### config.mk
export PLATFORM = ihp-sg13g2
export DESIGN_NAME = shaman_io_bridge
export DESIGN_NICKNAME = d
export VERILOG_FILES = /design/src/rtl/shaman_io_bridge.sv
export SDC_FILE = /design/constraint.sdc
export NUM_CORES = 1
export LEC_CHECK = 0
export BUFFER_PORTS_ARGS = -buffer_cell sg13g2_buf_1
export CORE_MARGIN = 20
export CORE_UTILIZATION = 47
export DETAILED_ROUTE_END_ITERATION = 8
export HOLD_SLACK_MARGIN = 0.1
export PLACE_DENSITY = 0.78
export SLEW_MARGIN = 20
export SYNTH_ARGS = -nofsm -noshare
export SYNTH_HDL_FRONTEND = slang
export SYNTH_SLANG_ARGS = --single-unit
### constraint.sdc
create_clock -name clk -period 1.3 [get_ports clk]
set_input_delay 0.065 -clock clk [delete_from_list [all_inputs] [get_ports clk]]
set_output_delay 0.065 -clock clk [all_outputs]
set_load 0.03 [all_outputs]
### src/rtl/shaman_io_bridge.sv
`default_nettype none
// ============================================================================
//  Module      : shaman_io_bridge
//  Description : Host-side byte interface for the SHA-256 accelerator.
//                Collects a message block byte by byte (parallel level mode
//                or synchronised strobe mode), hands the block to the hash
//                core with valid/ready, latches the returned digest and
//                serialises it one byte at a time with wrapping readout.
//  Revision    : 1.0 - initial release
// ============================================================================
module shaman_io_bridge #(
   parameter int BLOCK_BYTES  = 64,
   parameter int DIGEST_BYTES = 32,
   parameter int SYNC_STAGES  = 2
) (
   input  logic                      clk,
   input  logic                      rst_n,
   input  logic [7:0]                data_in,
   input  logic                      clockin_data,
   input  logic                      parallel_loading,
   input  logic                      start,
   input  logic                      result_next,
   output logic [8*BLOCK_BYTES-1:0]  block_data,
   output logic                      block_valid,
   input  logic                      block_ready,
   output logic                      block_start,
   input  logic [8*DIGEST_BYTES-1:0] digest_in,
   input  logic                      digest_valid,
   output logic [7:0]                result_byte,
   output logic                      result_ready,
   output logic                      busy,
   output logic                      block_pending,
   output logic                      overrun
);

   localparam int WW = $clog2(BLOCK_BYTES);
   localparam int RW = (DIGEST_BYTES > 1) ? $clog2(DIGEST_BYTES) : 1;

   typedef enum logic [1:0] {
      S_FILL        = 2'd0,
      S_HANDOFF     = 2'd1,
      S_WAIT_DIGEST = 2'd2
   } state_t;

   state_t                   r_state;
   state_t                   w_state_nxt;

   // Synchroniser chains; bit 0 is the first flop after the pin
   logic [SYNC_STAGES-1:0]   r_sync_strb;
   logic [SYNC_STAGES-1:0]   r_sync_start;
   logic [SYNC_STAGES-1:0]   r_sync_next;
   // Edge detector: [2]=strobe, [1]=start, [0]=result_next
   logic [2:0]               r_prev;
   logic [2:0]               r_edge;
   logic [2:0]               w_sync_out;
   // Data delayed to line up with the registered strobe edge
   logic [SYNC_STAGES:0][7:0] r_dpipe;

   logic [WW-1:0]            r_wr_idx;
   logic [RW-1:0]            r_rd_idx;
   logic [8*BLOCK_BYTES-1:0] r_block;
   logic [8*DIGEST_BYTES-1:0] r_digest;
   logic                     r_result_ready;
   logic                     r_overrun;

   logic                     w_byte_acc;
   logic [7:0]               w_byte;
   logic                     w_start_ev;
   logic                     w_write;
   logic                     w_last;
   logic                     w_overrun_set;
   logic                     w_handoff;
   logic                     w_digest_ev;

   assign w_sync_out = {r_sync_strb[SYNC_STAGES-1],
                        r_sync_start[SYNC_STAGES-1],
                        r_sync_next[SYNC_STAGES-1]};

   // Parallel mode uses the raw level and live data; strobe mode uses the
   // registered edge and the data sampled together with that edge.
   assign w_byte_acc    = parallel_loading ? clockin_data : r_edge[2];
   assign w_byte        = parallel_loading ? data_in : r_dpipe[SYNC_STAGES];
   assign w_start_ev    = r_edge[1] && (r_state == S_FILL);
   assign w_write       = w_byte_acc && (r_state == S_FILL) && !w_start_ev;
   assign w_last        = w_write && (r_wr_idx == WW'(BLOCK_BYTES-1));
   assign w_overrun_set = w_byte_acc && (r_state != S_FILL);
   assign w_handoff     = (r_state == S_HANDOFF) && block_ready;
   assign w_digest_ev   = (r_state == S_WAIT_DIGEST) && digest_valid;

   // Input synchronisers, registered rising-edge detectors and data delay line
   always_ff @(posedge clk or negedge rst_n) begin
      if (!rst_n) begin
         r_sync_strb  <= '0;
         r_sync_start <= '0;
         r_sync_next  <= '0;
         r_prev       <= '0;
         r_edge       <= '0;
         r_dpipe      <= '0;
      end else begin
         r_sync_strb  <= {r_sync_strb[SYNC_STAGES-2:0], clockin_data};
         r_sync_start <= {r_sync_start[SYNC_STAGES-2:0], start};
         r_sync_next  <= {r_sync_next[SYNC_STAGES-2:0], result_next};
         r_prev       <= w_sync_out;
         r_edge       <= w_sync_out & ~r_prev;
         r_dpipe      <= {r_dpipe[SYNC_STAGES-1:0], data_in};
      end
   end

   // State register
   always_ff @(posedge clk or negedge rst_n) begin
      if (!rst_n) begin
         r_state <= S_FILL;
      end else begin
         r_state <= w_state_nxt;
      end
   end

   // Next-state decode and state-derived handshake/status outputs
   always_comb begin
      w_state_nxt   = r_state;
      block_valid   = 1'b0;
      block_start   = 1'b0;
      busy          = 1'b0;
      block_pending = 1'b0;
      case (r_state)
         S_FILL: begin
            if (w_last) begin
               w_state_nxt = S_HANDOFF;
            end
         end
         S_HANDOFF: begin
            block_valid = 1'b1;
            busy        = 1'b1;
            if (block_ready) begin
               block_start = 1'b1;
               w_state_nxt = S_WAIT_DIGEST;
            end
         end
         S_WAIT_DIGEST: begin
            block_pending = 1'b1;
            busy          = 1'b1;
            if (digest_valid) begin
               w_state_nxt = S_FILL;
            end
         end
         default: begin
            w_state_nxt = S_FILL;
         end
      endcase
   end

   // Write index and block buffer; a start edge wins over a same-cycle byte
   always_ff @(posedge clk or negedge rst_n) begin
      if (!rst_n) begin
         r_wr_idx <= '0;
         r_block  <= '0;
      end else begin
         if (w_start_ev) begin
            r_wr_idx <= '0;
         end else if (w_write) begin
            r_wr_idx <= w_last ? '0 : r_wr_idx + WW'(1);
         end
         if (w_write) begin
            for (int i = 0; i < BLOCK_BYTES; i++) begin
               if (r_wr_idx == WW'(i)) begin
                  r_block[8*(BLOCK_BYTES-1-i) +: 8] <= w_byte;
               end
            end
         end
      end
   end

   // Digest capture, readout index, result_ready and sticky overrun
   always_ff @(posedge clk or negedge rst_n) begin
      if (!rst_n) begin
         r_digest       <= '0;
         r_rd_idx       <= '0;
         r_result_ready <= 1'b0;
         r_overrun      <= 1'b0;
      end else begin
         if (w_digest_ev) begin
            r_digest <= digest_in;
         end
         if (w_digest_ev || w_start_ev) begin
            r_rd_idx <= '0;
         end else if (r_edge[0]) begin
            r_rd_idx <= (r_rd_idx == RW'(DIGEST_BYTES-1)) ? '0 : r_rd_idx + RW'(1);
         end
         if (w_digest_ev) begin
            r_result_ready <= 1'b1;
         end else if (w_handoff || w_start_ev) begin
            r_result_ready <= 1'b0;
         end
         if (w_start_ev) begin
            r_overrun <= 1'b0;
         end else if (w_overrun_set) begin
            r_overrun <= 1'b1;
         end
      end
   end

   // Readout mux: digest byte rd_idx, byte 0 in the MSBs
   always_comb begin
      result_byte = 8'h00;
      for (int i = 0; i < DIGEST_BYTES; i++) begin
         if (r_rd_idx == RW'(i)) begin
            result_byte = r_digest[8*(DIGEST_BYTES-1-i) +: 8];
         end
      end
   end

   assign block_data   = r_block;
   assign result_ready = r_result_ready;
   assign overrun      = r_overrun;

endmodule
`default_nettype wire
# == After elaboration in Yosys (flattened, before gate mapping) ==
# Cells that the tools add are included.
# op_classes
addsub,2
eq_ne,99
n_mux,53
bitwise,2
n_reduce_logical,84
# op_table
op,n
2-to-1 mux 8 bit,33
== test 6 bit (second input constant),32
AND reduction 2 bit,64
== test 6 x 5 -> 1 bit (second input constant),16
== test 5 bit (second input constant),16
== test 6 x 4 -> 1 bit (second input constant),8
== test 5 x 4 -> 1 bit (second input constant),8
== test 6 x 3 -> 1 bit (second input constant),4
== test 5 x 3 -> 1 bit (second input constant),4
2-to-1 mux 6 bit,3
2-to-1 mux 5 bit,3
== test 6 x 2 -> 1 bit (second input constant),2
== test 5 x 2 -> 1 bit (second input constant),2
2-to-1 mux 1 bit,10
nonzero test 2 bit,5
logical AND 1 bit,7
adder 6 x 1 -> 6 bit (second input constant),1
== test 6 x 1 -> 1 bit (second input constant),1
zero test 6 bit,1
2-to-1 mux 2 bit,3
!= test 2 bit (second input constant),3
one-hot mux 2 bit (3 select lines),1
adder 5 x 1 -> 5 bit (second input constant),1
== test 5 x 1 -> 1 bit (second input constant),1
10 further kinds,11
# totals
ff_bits,819
inputBits,272
word_cells,318

# == Longest topological paths before layout ==
# Gate-level depths: netlist of run 1.
# depth
word_depth,33
mapped_depth,11
mapped_depth_nobuf,5

# == Least setup slack after synthesis of run 1 ==
# No wires, ideal clock.
# synth_path
kind,register to output
from,register r_rd_idx[4]
to,output port result_byte[4]
arrival_time_ns,1.239
setup_slack_ns,-0.004
path_stages_with_launch,9
n_path_buf,3
cell_sequence,dfrbpq_1 -> buf_2 -> buf_4 -> buf_8 -> mux2_1 -> and3_1 -> a21o_1 -> nor4_1 -> nand4_1
# synth_via
elab_chain_len,33
# synth_rtl
item,line_no,source
start: declaration,60,logic [RW-1:0] r_rd_idx;
start signal: assignment,187,r_rd_idx <= (r_rd_idx == RW'(DIGEST_BYTES-1)) ? '0 : r_rd_idx + RW'(1);
zero test 5 bit,206,if (r_rd_idx == RW'(i)) begin
2-to-1 mux 8 bit (31 in a row),206,
2-to-1 mux 8 bit (*),206,
end: declaration,29,"output logic [7:0] result_byte,"
# Every way passes the cells marked *; elsewhere a longest branch is shown, timed or not.

# == Worst setup path after layout of run 1 ==
# layout_path
from,register r_rd_idx[2]
to,output port result_byte[3]
# The elaborated chain is that of the path after synthesis.

==> key figures, run 1 <==
Run status
  • Status: finished, violations left
  • Failing checks: fanout limit, setup timing

Pwr
  • VDD IR-drop max: 16.21 mV
  • Switching share of power: 0.1887
  • Sequential fraction of design power: 0.563
  • Power per Cell Area: 767.0 nW/um^2
  • Leakage power: between 3000 and 4000 nW
  • Switching power: 12.57 mW
  • Pint: 54.02 mW
  • Clock Power Share: 0.335
  • Gate power share: 0.103

Drt
  • Vias/cell: 7.048
  • Metal4 Wirelength: 24.33 mm
  • Initial DRC Count: 3068
  • Detail Route Antenna Nets: 0
  • DR WL/cell: 48.12 um
  • Routed WL: approximately 210 mm
  • DR vias: around 30000
  • Metal2 wire length: 93.17 mm
  • DRC: 0
  • WL Metal3: 86.60 mm
  • First-pass DRT Iterations: 5

Global routing
  • First-pass GRT wire length: 271.6 mm
  • Tot GR Track Use: 0.1501
  • Total grt overflow: 0
  • Number of antenna violations at the first check in global routing: 4
  • Vias in the first global route: 28720
  • Largest net degree at the start of global routing: 17

Timing
  • Fin crit period: 1951 ps
  • Setup TNS: -17870 ps
  • Fin crit share: 1.501
  • RSZ-0062 raised after global routing: true
  • Pins over their fanout limit: 1
  • Final Hold Viols: 0
  • Worst setup margin: -651.4 ps
  • Slew Limit Headroom: 0.8562
  • Final hold slack: 183.6 ps
  • Slew @ Worst Pin: ~360 ps
  • Max-slew violation count: 0
  • Final setup fails: 331
  • Max Fclk: 0.5125 GHz
  • Worst Skew: 45.25 ps

Clock network
  • Cts bufs inserted: 120
  • Clock Path Buffers: 3
  • Worst-path clk slew: approximately 30 ps
  • Clock root buffer: buf_16
  • TritonCTS Sinks: 819
  • CTS tree: done
  • H-tree depth: 4
  • Skew-Pair Late Insertion Delay: 380 ps

Floorplan
  • Initial Utilization: 0.4790
  • Core box area: 131000 um^2
  • Die H: a little over 400 um
  • Well-Tap Cells: 0
  • Die ar.: roughly 160000 um^2
  • Num rows: 95
  • Boundary Pins: 798
  • Die W: 405.4 um

Logic synthesis
  • Sequential share of the synthesized area: 0.6394
  • Synth top area share: 0.6394
  • Post-Syn Nets: 2872
  • Post-synthesis cell count: 2600
  • Seq cells post-synth: 819
  • Cell Area, Synth: approximately 63000 um^2
  • Netlist cell types: 37
  • Area leader, netlist: dfrbpq_1
  • Main flop type after synthesis: dfrbpq_1
  • Synth warnings: 1
  • Synth area leaders: dfrbpq_1 (64%), mux2_1 (17%), nor2_1 (2.1%), a21oi_1 (2.1%), buf_8 (2.0%)
  • Syn Area/Cell: 24.14 um^2

Worst setup path
  • CP endpoint kind: primary output
  • Critical path peak fanout: 8
  • Startpoint class of the critical path: flop
  • Reg-to-reg setup timing slack: -120 ps
  • WP data required: 1240 ps
  • Worst EP arrival: 1890 ps
  • Critical path type: flop to primary output

Finish
  • Post-Route Utilization: 0.6628
  • Most common cell after layout, fill and taps aside: buf_1
  • Final nets: 4531
  • Most frequent cells in the layout: buf_1 (1137), dfrbpq_1 (807), mux2_1 (598), dlygate4sd3_1 (271), buf_8 (176)
  • Number of diodes: 0
  • P&R area growth vs syn: 38.37%
  • Share of post-route cells with drive strength above 1: 0.1903

Placement
  • DP HPWL: 136.3 mm
  • Number of port buffers: approximately 800
  • Global placement routability congestion: 0.6347

Min path
  • HP Class: flop to flop

Job
  • Max-cap violations: 0
## final timing paths
kind | cells after the start | from | endpoint
worst max-delay path | 9 | r_rd_idx[2] | result_byte[3]
worst min-delay path | 0 | r_dpipe[2] | r_dpipe[10]
worst max register to register | 12 | r_state[0] | block_data[281]
worst min register to register | 0 | r_dpipe[2] | r_dpipe[10]
max in group asynchronous | 7 | rst_n | block_data[123]
min in group asynchronous | 3 | rst_n | r_digest[52]
## final cells by class
cell class | instances | area (um^2)
Clock buffer | 130 | 5897
Fill cell | 5126 | 44170
Inverter | 29 | 159.7
Multi-Input combinational cell | 1492 | 20320
Sequential cell | 819 | 40140
Timing Repair Buffer | 1797 | 20310
## worst max-delay path, stage by stage, from the launching register on
cell and delay, ps:
dfrbpq_2 190, buf_8 90, nand2_1 110, buf_2 150, nor4_2 70, a22oi_1 160, nand4_1 260, buf_2 140
or4_1 270, buf_8 120
## flip-flops by register name, indices dropped and copies added, names as in the netlist
signal / cells
block_data: 512
r_digest: 256
r_dpipe: 24
r_wr_idx: 6
r_rd_idx: 5
r_edge: 3
r_prev: 3
r_state: 2
r_sync_next: 2
r_sync_start: 2
r_sync_strb: 2
overrun: 1
result_ready: 1
## through the flow
stage,setup slack [ps],total power [mW],cells,area (um^2)
3_5_place_dp,-279.1,43.11,3766,73130
3_3_place_gp,-263.6,43.01,3764,73110
4_1_cts,-566.9,65.44,4199,84040
6_report,-651.4,66.60,4267,86830
2_1_floorplan,1.680,40.25,2600,62760
5_1_grt,-734.6,67.68,4267,86830
## metal layers
layer / track usage / share of wire
Metal2: 0.3495 / 0.45
Metal3: 0.2308 / 0.42
Metal4: 0.03368 / 0.12
Metal5: 0.001090 / 0.0061
## power groups by stage
stage               Sequential (mW)  Combinational, mW  Clock (mW)
floorplan                      38.0               2.24           0
global placement               37.6               5.40           0
detailed placement             37.6               5.51           0
CTS                            37.4               6.19        21.9
global route                   37.5               7.14        23.0
finish                         37.5               6.83        22.3
## repair_timing
action | in CTS | in global routing
setup endpoints to repair | 215 | 233
setup buffers | 33 | 68
hold buffers | 271 | 1
pin swaps | 27 | 54
gates resized for setup | 70 | 361
endpoints found under the hold margin | 277 | 1
## cells in the mapped netlist (all sizes together) (29+ instances only)
master    n
dfrbpq  819
mux2    600
buf     260
nor2    197
a21oi   145
nand2   127
o21ai    89
a22oi    59
nor3     37
nand3    35
inv      29
nand2b   29
## cells by family after synthesis
| kind of cell | after synthesis | share of synthesized area |
|---|---|---|
| XOR/XNOR | 11 | 0.002545 |
| flip-flops | 819 | 0.6394 |
| multiplexers | 603 | 0.1753 |
| buffers and inverters | 289 | 0.05393 |
| AO/OA/AOI/OAI | 316 | 0.04889 |
| AND/OR/NAND/NOR | 562 | 0.07989 |
Note: power is estimated with default switching activity, not from simulation.
==> run 2: changes to the inputs <==
Settings changed: GPL_TIMING_DRIVEN set to 0.
==> key figures, run 2 (synthesized netlist as in run 1, its figures left out) <==
Floorplan
  • Initial Utilization: 0.4790 (unchanged)
  • Well-Tap Cells: 0 (unchanged)
  • Num rows: 95 (unchanged)
  • Boundary Pins: 798 (unchanged)
  • Die ar.: 164300 um^2 (unchanged)
  • Die H: 405.4 um (unchanged)
  • Core box area: 131000 um^2 (unchanged)
  • Die W: 405.4 um (unchanged)

Timing
  • Final setup fails: 554 (was 331)
  • Worst setup margin: -900.0 ps (was -651.4 ps)
  • Pins over their fanout limit: 1 (unchanged)
  • Final hold slack: 166.6 ps (was 183.6 ps)
  • RSZ-0062 raised after global routing: true (unchanged)
  • Max-slew violation count: 0 (unchanged)
  • Fin crit period: 2200 ps (was 1951 ps)
  • Max Fclk: 0.4545 GHz (was 0.5125 GHz)
  • Worst Skew: 15.20 ps (was 45.25 ps)
  • Fin crit share: 1.692 (was 1.501)
  • Slew @ Worst Pin: 591.9 ps (was 360.7 ps)
  • Final Hold Viols: 0 (unchanged)
  • Slew Limit Headroom: 0.7639 (was 0.8562)

Min path
  • Hold endpoint: overrun (was r_dpipe[10])
  • HP Class: input port to flop (was flop to flop)
  • Hold depth: 4 (was 0)
  • Hold Crit Start: clockin_data (was r_dpipe[2])

Global routing
  • Number of antenna violations at the first check in global routing: 4 (unchanged)
  • Largest net degree at the start of global routing: 17 (unchanged)
  • Total grt overflow: 0 (unchanged)
  • Vias in the first global route: 29430 (was 28720)
  • Tot GR Track Use: 0.1617 (was 0.1501)
  • First-pass GRT wire length: 288.8 mm (was 271.6 mm)

Worst setup path
  • Startpoint class of the critical path: flop (unchanged)
  • Critical path peak fanout: 8 (unchanged)
  • Crit path launch: r_rd_idx[4] (was r_rd_idx[2])
  • Worst r2r src: r_state[1] (was r_state[0])
  • WP data required: 1240 ps (about the same)
  • FF-to-FF End: block_data[270] (was block_data[281])
  • Reg-to-reg setup timing slack: -290 ps (was -120 ps)
  • Worst Reg-to-Reg Cells: 12 (unchanged)
  • Critical path type: flop to primary output (unchanged)
  • CP endpoint kind: primary output (unchanged)
  • Worst EP arrival: 2140 ps (was 1890 ps)

Clock network
  • CTS tree: done (unchanged)
  • Worst-path clk slew: 30 ps (about the same)
  • H-tree depth: 4 (unchanged)
  • TritonCTS Sinks: 819 (unchanged)
  • Skew-Pair Late Insertion Delay: 360 ps (was 380 ps)
  • Cts bufs inserted: 120 (unchanged)
  • Clock root buffer: buf_16 (unchanged)
  • Clock Path Buffers: 3 (unchanged)

Pwr
  • Switching power: 12.88 mW (was 12.57 mW)
  • Sequential fraction of design power: 0.559 (was 0.563)
  • VDD IR-drop max: 17.80 mV (was 16.21 mV)
  • Power per Cell Area: 749.6 nW/um^2 (was 767.0 nW/um^2)
  • Gate power share: 0.105 (was 0.103)
  • Pint: 53.88 mW (was 54.02 mW)
  • Switching share of power: 0.1929 (was 0.1887)
  • Clock Power Share: 0.336 (was 0.335)
  • Leakage power: 3667 nW (was 3710 nW)

Finish
  • Final nets: 4493 (was 4531)
  • Share of post-route cells with drive strength above 1: 0.1873 (was 0.1903)
  • P&R area growth vs syn: 41.93% (was 38.37%)
  • Most common cell after layout, fill and taps aside: buf_1 (unchanged)
  • Number of diodes: 0 (unchanged)
  • Max FFs per register: 512 (unchanged)
  • Filler cells: 4952 (was 5126)
  • Most frequent cells in the layout: buf_1 (1098), dfrbpq_1 (810), mux2_1 (599), dlygate4sd3_1 (270), buf_16 (240) (was buf_1 (1137), dfrbpq_1 (807), mux2_1 (598), dlygate4sd3_1 (271), buf_8 (176))

Drt
  • First-pass DRT Iterations: 6 (was 5)
  • DR WL/cell: 53.07 um (was 48.12 um)
  • Metal2 wire length: 98.29 mm (was 93.17 mm)
  • Initial DRC Count: 3618 (was 3068)
  • DRC: 0 (unchanged)
  • WL Metal3: 95.81 mm (was 86.60 mm)
  • Vias/cell: 7.294 (was 7.048)
  • Detail Route Antenna Nets: 0 (unchanged)
  • Metal4 Wirelength: 28.85 mm (was 24.33 mm)
  • DR vias: 30850 (was 30070)
  • Routed WL: 224.4 mm (was 205.3 mm)

Run status
  • Failing checks: fanout limit, setup timing (unchanged)
  • Status: finished, violations left (unchanged)

Placement
  • DP HPWL: 147.0 mm (was 136.3 mm)
  • Number of port buffers: 796 (was 797)
  • Global placement routability congestion: 0.6167 (was 0.6347)
  • Worst Setup Slack post-DPL: -1367 ps (was -279.1 ps)

Job
  • Max-cap violations: 0 (unchanged)
run 2: layer usage:
metal	GRT usage	vias to the layer above	part of all wire
Metal1	-	12970	-
Metal2	0.3680	15030	0.44
Metal3	0.2518	2635	0.43
Metal4	0.03949	208	0.13
Metal5	0.002324	-	0.0066
run 2: how the worst max path moves through the flow:
stage / end / slack (ps) / depth (start not counted)
final: result_byte[3] / -900 / 12
after global routing: result_byte[2] / -1010 / 16
after CTS: result_byte[3] / -830 / 12
after detailed placement: result_byte[3] / -1370 / 12
after global placement: block_data[432] / -17980 / 1
after floorplan: result_byte[4] / 2 / 8
run 2: cell type report:
class	count	area, um^2	area share
Timing Repair Buffer	1528	18040	0.2026
Clock buffer	130	5897	0.06621
Sequential cell	819	40140	0.4507
Buffer	231	4534	0.05091
Multi-Input combinational cell	1492	20290	0.2278
Inverter	29	168.7	0.001895
run 2: repair_timing:
action,4_1_cts,5_1_grt
pin swaps,70,60
hold endpoints to repair,275,0
resized for setup,659,261
hold buffers,271,0
endpoints found under the setup margin,914,786
setup buffers,112,73
cloned,0,0
run 2: metrics by stage:
step                      instance area (um^2)  TNS [ps]  utilization  std cells  power [mW]
after floorplan                          62760         0            -       2600       40.25
after global placement                   68540         -       0.5232       3396       43.67
after detailed placement                 70650   -470970       0.5393       3687       42.87
after CTS                                86250    -78950       0.6584       4178       65.66
after global routing                     89070   -125160       0.6799       4229       67.66
final                                    89070    -87230       0.6799       4229       66.76
run 2: critical path, stage by stage, from the launching register on:
cell and delay [ps]:
dfrbpq_2 210, buf_16 80, buf_16 70, buf_2 100, buf_1 100, inv_2 50
buf_8 100, nor4_2 60, buf_2 100, a22oi_1 110, nand4_1 340, or4_1 330
buf_8 120
run 2: power by group through the flow:
stage                     clock network [mW]  registers, mW  logic (mW)
after floorplan                            0           38.0        2.24
after global placement                     0           38.7        4.99
after detailed placement                   0           37.4        5.49
after CTS                               21.9           37.2        6.56
after global routing                    23.0           37.4        7.22
final                                   22.4           37.3        7.01
